**src/rtl/fp_addsub_pipe_if.sv**
```systemverilog
// Operand/result handshake bundle for the pipelined IEEE-754 add/subtract unit.
interface fp_addsub_pipe_if #(
    parameter int EXP = 8,
    parameter int MAN = 23
);
    localparam int W = EXP + MAN + 1;

    logic         in_valid;
    logic         in_ready;
    logic [W-1:0] a;
    logic [W-1:0] b;
    logic         op;
    logic         out_valid;
    logic         out_ready;
    logic [W-1:0] result;
    logic [3:0]   flags;

    modport master (output in_valid, a, b, op, out_ready,
                    input  in_ready, out_valid, result, flags);
    modport slave  (input  in_valid, a, b, op, out_ready,
                    output in_ready, out_valid, result, flags);
endinterface

```
**src/rtl/fp_addsub_pipe.sv**
```systemverilog
// Four-stage IEEE-754 add/subtract: unpack/swap, align/add, normalise, round/pack.
// Round-to-nearest-even, subnormal inputs flushed to zero, whole pipe holds on output backpressure.
module fp_addsub_pipe #(
    parameter int EXP = 8,
    parameter int MAN = 23
) (
    input  logic            clk,
    input  logic            rst,
    fp_addsub_pipe_if.slave bus
);
    localparam int W      = EXP + MAN + 1;
    localparam int EW     = EXP + 2;      // signed working exponent
    localparam int XW     = MAN + 4;      // {hidden, frac, G, R, S}
    localparam int STAGES = 4;
    localparam logic [EXP-1:0]       EMAX = '1;
    localparam logic [W-1:0]         QNAN = {1'b0, EMAX, 1'b1, {(MAN-1){1'b0}}};
    localparam logic signed [EW-1:0] EONE = 1;
    localparam logic signed [EW-1:0] EOVF = EW'((1 << EXP) - 1);

    typedef struct packed {
        logic         spec;
        logic [W-1:0] res;
        logic [3:0]   flg;
    } spec_t;

    typedef struct packed {
        spec_t          sp;
        logic           sign;
        logic           sub;
        logic [EXP-1:0] eb;
        logic [EXP-1:0] es;
        logic [MAN:0]   mb;
        logic [MAN:0]   ms;
    } s1_t;

    typedef struct packed {
        spec_t          sp;
        logic           sign;
        logic [EXP-1:0] exp;
        logic [XW:0]    sum;
    } s2_t;

    typedef struct packed {
        spec_t          sp;
        logic           sign;
        logic           zero;
        logic [EW-1:0]  exp;
        logic [XW-1:0]  man;
    } s3_t;

    logic [STAGES:1] vld_pipe;
    logic            rdy_en;
    logic            stall;
    logic            accept;
    s1_t             s1_d, s1_q;
    s2_t             s2_d, s2_q;
    s3_t             s3_d, s3_q;
    logic [W-1:0]    res_d, res_q;
    logic [3:0]      flg_d, flg_q;

    assign stall         = vld_pipe[STAGES] & ~bus.out_ready;
    assign bus.in_ready  = rdy_en & ~stall;
    assign accept        = bus.in_valid & bus.in_ready;
    assign bus.out_valid = vld_pipe[STAGES];
    assign bus.result    = res_q;
    assign bus.flags     = flg_q;

    function automatic logic [EW-1:0] lzc(input logic [XW-1:0] v);
        lzc = EW'(XW);
        for (int i = 0; i < XW; i++)
            if (v[i]) lzc = EW'(XW - 1 - i);
    endfunction

    // S1: unpack, classify, flush subnormals, order by magnitude
    logic           sa, sb, za, zb, inf_a, inf_b, nan_a, nan_b, snan_a, snan_b;
    logic [EXP-1:0] ea, eb;
    logic [MAN-1:0] fa, fb;

    always_comb begin
        sa     = bus.a[W-1];
        sb     = bus.b[W-1] ^ bus.op;
        ea     = bus.a[W-2:MAN];
        eb     = bus.b[W-2:MAN];
        za     = (ea == '0);
        zb     = (eb == '0);
        inf_a  = (ea == EMAX) && (bus.a[MAN-1:0] == '0);
        inf_b  = (eb == EMAX) && (bus.b[MAN-1:0] == '0);
        nan_a  = (ea == EMAX) && (bus.a[MAN-1:0] != '0);
        nan_b  = (eb == EMAX) && (bus.b[MAN-1:0] != '0);
        snan_a = nan_a & ~bus.a[MAN-1];
        snan_b = nan_b & ~bus.b[MAN-1];
        fa     = za ? '0 : bus.a[MAN-1:0];
        fb     = zb ? '0 : bus.b[MAN-1:0];

        s1_d     = '0;
        s1_d.sub = sa ^ sb;
        if ({ea, fa} >= {eb, fb}) begin
            s1_d.sign = sa;
            s1_d.eb   = ea;  s1_d.mb = {~za, fa};
            s1_d.es   = eb;  s1_d.ms = {~zb, fb};
        end else begin
            s1_d.sign = sb;
            s1_d.eb   = eb;  s1_d.mb = {~zb, fb};
            s1_d.es   = ea;  s1_d.ms = {~za, fa};
        end

        if (nan_a | nan_b)
            s1_d.sp = '{1'b1, QNAN, {snan_a | snan_b, 3'b000}};
        else if (inf_a & inf_b & (sa ^ sb))
            s1_d.sp = '{1'b1, QNAN, 4'b1000};
        else if (inf_a)
            s1_d.sp = '{1'b1, {sa, EMAX, {MAN{1'b0}}}, 4'b0000};
        else if (inf_b)
            s1_d.sp = '{1'b1, {sb, EMAX, {MAN{1'b0}}}, 4'b0000};
        else if (za & zb)
            s1_d.sp = '{1'b1, {sa & sb, {(W-1){1'b0}}}, 4'b0000};
    end

    // S2: align the smaller operand; everything shifted past S folds into S
    logic [EXP-1:0]   diff, shamt;
    logic [2*XW-1:0]  wide;
    logic [XW-1:0]    sm;
    logic [XW:0]      big;

    always_comb begin
        diff  = s1_q.eb - s1_q.es;
        shamt = (diff > EXP'(MAN + 3)) ? EXP'(MAN + 3) : diff;
        wide  = {s1_q.ms, 3'b000, {XW{1'b0}}} >> shamt;
        sm    = {wide[2*XW-1:XW+1], wide[XW] | (|wide[XW-1:0])};
        big   = {1'b0, s1_q.mb, 3'b000};

        s2_d      = '0;
        s2_d.sp   = s1_q.sp;
        s2_d.sign = s1_q.sign;
        s2_d.exp  = s1_q.eb;
        s2_d.sum  = s1_q.sub ? big - {1'b0, sm} : big + {1'b0, sm};
    end

    // S3: normalise to a leading one at bit XW-1
    logic [EW-1:0] lz, exp_in;

    always_comb begin
        lz     = lzc(s2_q.sum[XW-1:0]);
        exp_in = {2'b00, s2_q.exp};

        s3_d      = '0;
        s3_d.sp   = s2_q.sp;
        s3_d.sign = s2_q.sign;
        s3_d.zero = (s2_q.sum == '0);
        if (s2_q.sum[XW]) begin
            s3_d.man = {s2_q.sum[XW:2], s2_q.sum[1] | s2_q.sum[0]};
            s3_d.exp = exp_in + EW'(1);
        end else begin
            s3_d.man = s2_q.sum[XW-1:0] << lz;
            s3_d.exp = exp_in - lz;
        end
    end

    // S4: round to nearest even, then pack or saturate
    logic                 g, r, st, rup;
    logic [MAN+1:0]       mr;
    logic [MAN-1:0]       frac;
    logic signed [EW-1:0] e3, exp_r;

    always_comb begin
        g     = s3_q.man[2];
        r     = s3_q.man[1];
        st    = s3_q.man[0];
        rup   = g & (r | st | s3_q.man[3]);
        mr    = {1'b0, s3_q.man[XW-1:3]} + (MAN+2)'(rup);
        // a rounding carry leaves mr = 10..0, so the shifted view is the zero fraction
        frac  = mr[MAN+1] ? mr[MAN:1] : mr[MAN-1:0];
        e3    = $signed(s3_q.exp);
        exp_r = $signed(s3_q.exp + EW'(mr[MAN+1]));

        if (s3_q.sp.spec) begin
            res_d = s3_q.sp.res;
            flg_d = s3_q.sp.flg;
        end else if (s3_q.zero) begin
            res_d = '0;
            flg_d = 4'b0000;
        end else if (e3 < EONE) begin
            res_d = {s3_q.sign, {(W-1){1'b0}}};
            flg_d = 4'b0011;
        end else if (exp_r >= EOVF) begin
            res_d = {s3_q.sign, EMAX, {MAN{1'b0}}};
            flg_d = 4'b0101;
        end else begin
            res_d = {s3_q.sign, exp_r[EXP-1:0], frac};
            flg_d = {3'b000, g | r | st};
        end
    end

    always_ff @(posedge clk or posedge rst) begin
        if (rst) begin
            vld_pipe <= '0;
            rdy_en   <= 1'b0;
            s1_q     <= '0;
            s2_q     <= '0;
            s3_q     <= '0;
            res_q    <= '0;
            flg_q    <= '0;
        end else begin
            rdy_en <= 1'b1;
            if (!stall) begin
                vld_pipe <= {vld_pipe[STAGES-1:1], accept};
                s1_q     <= s1_d;
                s2_q     <= s2_d;
                s3_q     <= s3_d;
                res_q    <= res_d;
                flg_q    <= flg_d;
            end
        end
    end
endmodule

```
**src/flat_wrapper.sv**
```systemverilog
// flat-port wrapper written by rule: the top's interface ports become plain ports
module fp_addsub_pipe_flat 
#(
    parameter int EXP = 8,
    parameter int MAN = 23
)
  (clk, rst, bus_in_valid, bus_a, bus_b, bus_op, bus_out_ready, bus_in_ready, bus_out_valid, bus_result, bus_flags);
  fp_addsub_pipe_if #(.EXP(EXP), .MAN(MAN)) bus_i ();
  input  logic clk;
  input  logic rst;
  input wire logic [$bits(bus_i.in_valid)-1:0] bus_in_valid;
  input wire logic [$bits(bus_i.a)-1:0] bus_a;
  input wire logic [$bits(bus_i.b)-1:0] bus_b;
  input wire logic [$bits(bus_i.op)-1:0] bus_op;
  input wire logic [$bits(bus_i.out_ready)-1:0] bus_out_ready;
  output wire logic [$bits(bus_i.in_ready)-1:0] bus_in_ready;
  output wire logic [$bits(bus_i.out_valid)-1:0] bus_out_valid;
  output wire logic [$bits(bus_i.result)-1:0] bus_result;
  output wire logic [$bits(bus_i.flags)-1:0] bus_flags;
  assign bus_i.in_valid = bus_in_valid;
  assign bus_i.a = bus_a;
  assign bus_i.b = bus_b;
  assign bus_i.op = bus_op;
  assign bus_i.out_ready = bus_out_ready;
  assign bus_in_ready = bus_i.in_ready;
  assign bus_out_valid = bus_i.out_valid;
  assign bus_result = bus_i.result;
  assign bus_flags = bus_i.flags;
  fp_addsub_pipe #(.EXP(EXP), .MAN(MAN)) u_core (.clk(clk), .rst(rst), .bus(bus_i));
endmodule
```
**config.mk**
```make
export PLATFORM = asap7
export DESIGN_NAME = fp_addsub_pipe_flat
export DESIGN_NICKNAME = d
export VERILOG_FILES = /design/src/rtl/fp_addsub_pipe_if.sv /design/src/rtl/fp_addsub_pipe.sv /design/src/flat_wrapper.sv
export SDC_FILE = /design/constraint.sdc
export NUM_CORES = 1
export LEC_CHECK = 0
export BUFFER_PORTS_ARGS = -buffer_cell BUFx4_ASAP7_75t_R
export CAP_MARGIN = 25
export CORE_AREA = 1 1 35.5 35.7
export CORNER = BC
export DETAILED_ROUTE_END_ITERATION = 10
export DIE_AREA = 0 0 36.5 36.7
export PLACE_DENSITY_LB_ADDON = 0.2
export SLEW_MARGIN = 40
export SYNTH_ARGS = -nofsm -noshare
export SYNTH_HDL_FRONTEND = slang
export SYNTH_SLANG_ARGS = --single-unit
```
**constraint.sdc**
```tcl
# times in ps, capacitances in fF
create_clock -name clk -period 1731 [get_ports clk]
set_input_delay 346.2 -clock clk [delete_from_list [all_inputs] [get_ports clk]]
set_output_delay 346.2 -clock clk [all_outputs]
set_load 0.5 [all_outputs]
```
==> results.md <==
Place:
- After legalization and detailed placement, the total HPWL measured 6710 um.
- Routability-driven placement finished with a final weighted congestion of 0.595.
- Once placement finished, the instance area stood at 315 um2.
- The total of buffers placed on input and output ports is 106.
- The placement-stage worst setup slack is 888 ps.

Layout:
- The final standard cell area without fillers is 326 um2.
- Cells fill 27.4% of the core in the end.
- The number of antenna diodes in the final layout is 0.
- The library cell used most frequently in the layout, excluding fill and tap cells, is AO21x1.
- Fill cells in the final layout number 5500.
- The net total in the final layout is 2666.
- Relative to the synthesized area, the layout overhead comes to 10.2%.
- Leaving out fill and tap cells, the most frequent cells in the layout are 286 x AO21x1, 199 x TIEHIx1, 198 x DFFASRHQNx1.
- The post-route netlist has 33.2% of its cells at a drive strength greater than 1.

STA:
- The count of final setup violators is 0.
- The transition at the pin with the smallest max-transition slack is 177 ps.
- Across all setup checks in the final design, the least slack found is 936 ps.
- The total count of max-transition violations in the final report was 0.
- The top achievable clock speed is 1260 MHz.
- Measured against its own limit, the worst slew margin works out to 44.6%.
- The clock skew after layout is 18.0 ps.
- Setup repair after global routing left no endpoint under its margin.
- The final-report hold violation count is 0.
- The final period demand of the worst path is 795 ps.
- The final worst-path cycle share is 45.9%.
- In the final timing run, aggregate negative setup slack is 0 ps.

Floorplan:
- The die covers 1340 um2.
- The die is 36.7 um tall.
- The floorplan step set the die width to 36.5 um.
- The initial standard-cell utilization of the core is 24.8%.
- The total I/O pin count is 107.
- After floorplanning, the core was divided into 128 placement rows.
- The area of the core region is 1190 um2.

Power and ir drop:
- The cell-internal power is 1.02 mW.
- After layout, the design draws a total of 1.96 mW.
- Of the total power, the clock network draws 9.3%.
- The cell leakage power is 187 nW.
- The switching share of power is 48.1%.
- The worst voltage drop across the vdd grid is 0.00211 V.
- The combinational cell fraction of total power is 71.3%.
- Per report_power, the sequential group accounts for 19.4% of the total.
- The net switching power figure is 0.942 mW.
- The power density of the placed cells is 6010 nW/um2.

Clock tree:
- The clock-pin slew on the worst setup and hold paths is 13 ps.
- The source-to-sink clock delay at the later pin of the worst-skew pair is 75 ps.
- The clock tree synthesis step divided the H-tree into 4 levels.
- The number of resized instances in the post-cts repair step is 0.
- TritonCTS built the clock tree.
- Counting along the longest clock path gives a buffer depth of 2.
- The number of clock buffers inserted by TritonCTS is 17.
- The clock net sink count is 198.
- The clock root buffer is BUFx8.
- Post-CTS timing repair inserted 0 buffers for setup.
- Buffers inserted to repair hold after CTS numbered 0.

Detailed routing:
- The vias per cell is 8.19.
- The residual antenna-violating net count after detailed routing is 0.
- The routed layout has 24000 vias.
- The residual DRC count is 0.
- After detailed routing, the total wire length is 8680 um.
- The average wire length per cell after detail routing is 2.96 um.
- For this block, the initial DRC count from the detailed router was 781.
- The number of detailed-routing iterations run before antenna repair is 4.

Worst setup path:
- The critical path required time is 1780 ps.
- The worst setup path is captured at a flip-flop.
- Data arrives at the worst endpoint at 845 ps.
- The number of cells on the worst reg-to-reg path is 20.
- The kind of start point of the critical path is a flip-flop.
- The maximum fanout count along the critical path is 29.
- The critical path in this run is classified as reg2reg.

GRT:
- Entering global routing, the biggest net connects 123 pins.
- The via count of the first global-routing pass is 20800.
- For this run, the total global-route usage over all layers was measured as 7.56%.
- The remaining global-route overflow is 0.
- The first global-routing pass estimated 12700 um of wire.

Synthesis:
- The synthesized netlist occupies a cell area of 296 um2.
- The number of distinct library cells after synthesis is 46.
- The async set-or-reset flop fraction in the synthesized netlist is 100%.
- A synthesized cell averages 0.123 um2.
- The post-synthesis register bit count is 198.
- Sequential elements use 25.4% of the synthesized area.
- The count of synthesis-stage warnings from yosys is 1.
- The prevailing post-synth register cell is DFFASRHQNx1.
- Counting every instance in the synthesized netlist gives 2410.

Job:
- The count of maximum capacitance violations is 0.

Hold path:
- Counting instances, the worst hold path has a depth of 1.
- The path type of the worst min-delay path is reg2reg.

Run status:
- The run finished with clean final reports.
## Yosys cell counts (all sizes together) (26+ instances only)
master     instances  area share (%)
OA211             77             3.0
AND3              86             2.6
AND4              49             1.7
NAND2            188             5.6
NOR2             119             3.5
AND2             196             5.8
INV              177             2.6
DFFASRHQN        198              25
AO221             26             1.3
OAI21             46             1.8
OR3               96             2.8
XNOR2             64             3.5
AO32              45             1.8
AOI21             63             2.5
BUF              168             4.2
MAJ               47             2.1
OA21             125             4.3
OR4               47             1.6
AO21             287             8.5
OR2               74             2.2
## flip-flops by register name, indices dropped and copies added (netlist names)
name               flops
u_core.exp_in          8
u_core.vld_pipe        4
u_core.s3_q           32
u_core.big            24
u_core.bus.result     32
u_core.s2_q           34
u_core.s1_q           47
u_core.rdy_en          1
u_core.g               1
u_core.e3             10
u_core.r               1
u_core.bus.flags       4
## kinds of logic after synthesis
| group | Yosys count | share of synthesized area, % |
|---|---|---|
| AND/OR/NAND/NOR | 915 | 28.6 |
| AO/OA/AOI/OAI | 818 | 32.4 |
| buffers and inverters | 345 | 6.81 |
| flip-flops | 198 | 25.4 |
| XOR/XNOR | 84 | 4.56 |
| adder cells (fa/ha/maj) | 49 | 2.22 |
| other | 1 | 0.0148 |
## path summary, 6_finish.rpt
path / slack [ps] / end / from
max in group asynchronous: 1300 / u_core.bus.result[13] / rst
min in group asynchronous: 291 / u_core.s1_q[60] / rst
worst min register to register: 33 / u_core.vld_pipe[4] / u_core.vld_pipe[3]
worst max register to register: 936 / u_core.s2_q[23] / u_core.s1_q[56]
worst min-delay path: 33 / u_core.vld_pipe[4] / u_core.vld_pipe[3]
worst max-delay path: 936 / u_core.s2_q[23] / u_core.s1_q[56]
## final cells by class
cell class	instances	area (um2)	area share, %
well taps	321	9.36	2.87
clock buffers	18	5.38	1.65
clock inverters	14	3.15	0.966
repair buffers	136	15.8	4.86
flip-flops and latches	198	75.1	23.0
inverters	177	7.79	2.39
multi-input cells	1866	201	61.6
tie cells	199	8.70	2.67
## stage by stage
step	hold slack (ps)	std cells
after floorplan	35.6	2608
after global placement	36.1	2882
after detailed placement	36.3	2889
after CTS	32.5	2921
after global routing	33.9	2929
final	32.5	2929
## power by group through the flow
stage	registers [mW]	clock network, mW	logic [mW]
detailed placement	0.385	0	1.38
floorplan	0.348	0	1.23
finish	0.381	0.181	1.40
CTS	0.381	0.184	1.38
global route	0.387	0.190	1.45
global placement	0.386	0	1.37
## worst max-delay path, cell delays in order, from the launching register on
cell and delay, ps:
DFFASRHQNx1 64, NAND2x1 23, FAx1 37, BUFx3 32, INVx1 36, AO21x1 24, OA211x2 35, AO221x1 52
OR3x1 90, OA211x2 57, OA21x2 22, AO211x2 25, AO32x1 37, OR5x1 44, OR5x1 31, OA222x2 24
OA211x2 31, OR3x1 28, AOI211x1 15, XOR2x2 28, OA21x2 15
## metal layers
| metal | global-route usage (%) | up-vias | routed length [um] |
|---|---|---|---|
| M1 | - | 8823 | - |
| M2 | 19.4 | 13900 | 3890 |
| M3 | 15.0 | 1192 | 4220 |
| M4 | 1.32 | 89 | 486 |
| M5 | 0.913 | 0 | 81 |
| M6 | 0 | 0 | 0 |
| M7 | 0 | - | 0 |
No activity file was read; power rests on OpenSTA's default activity.
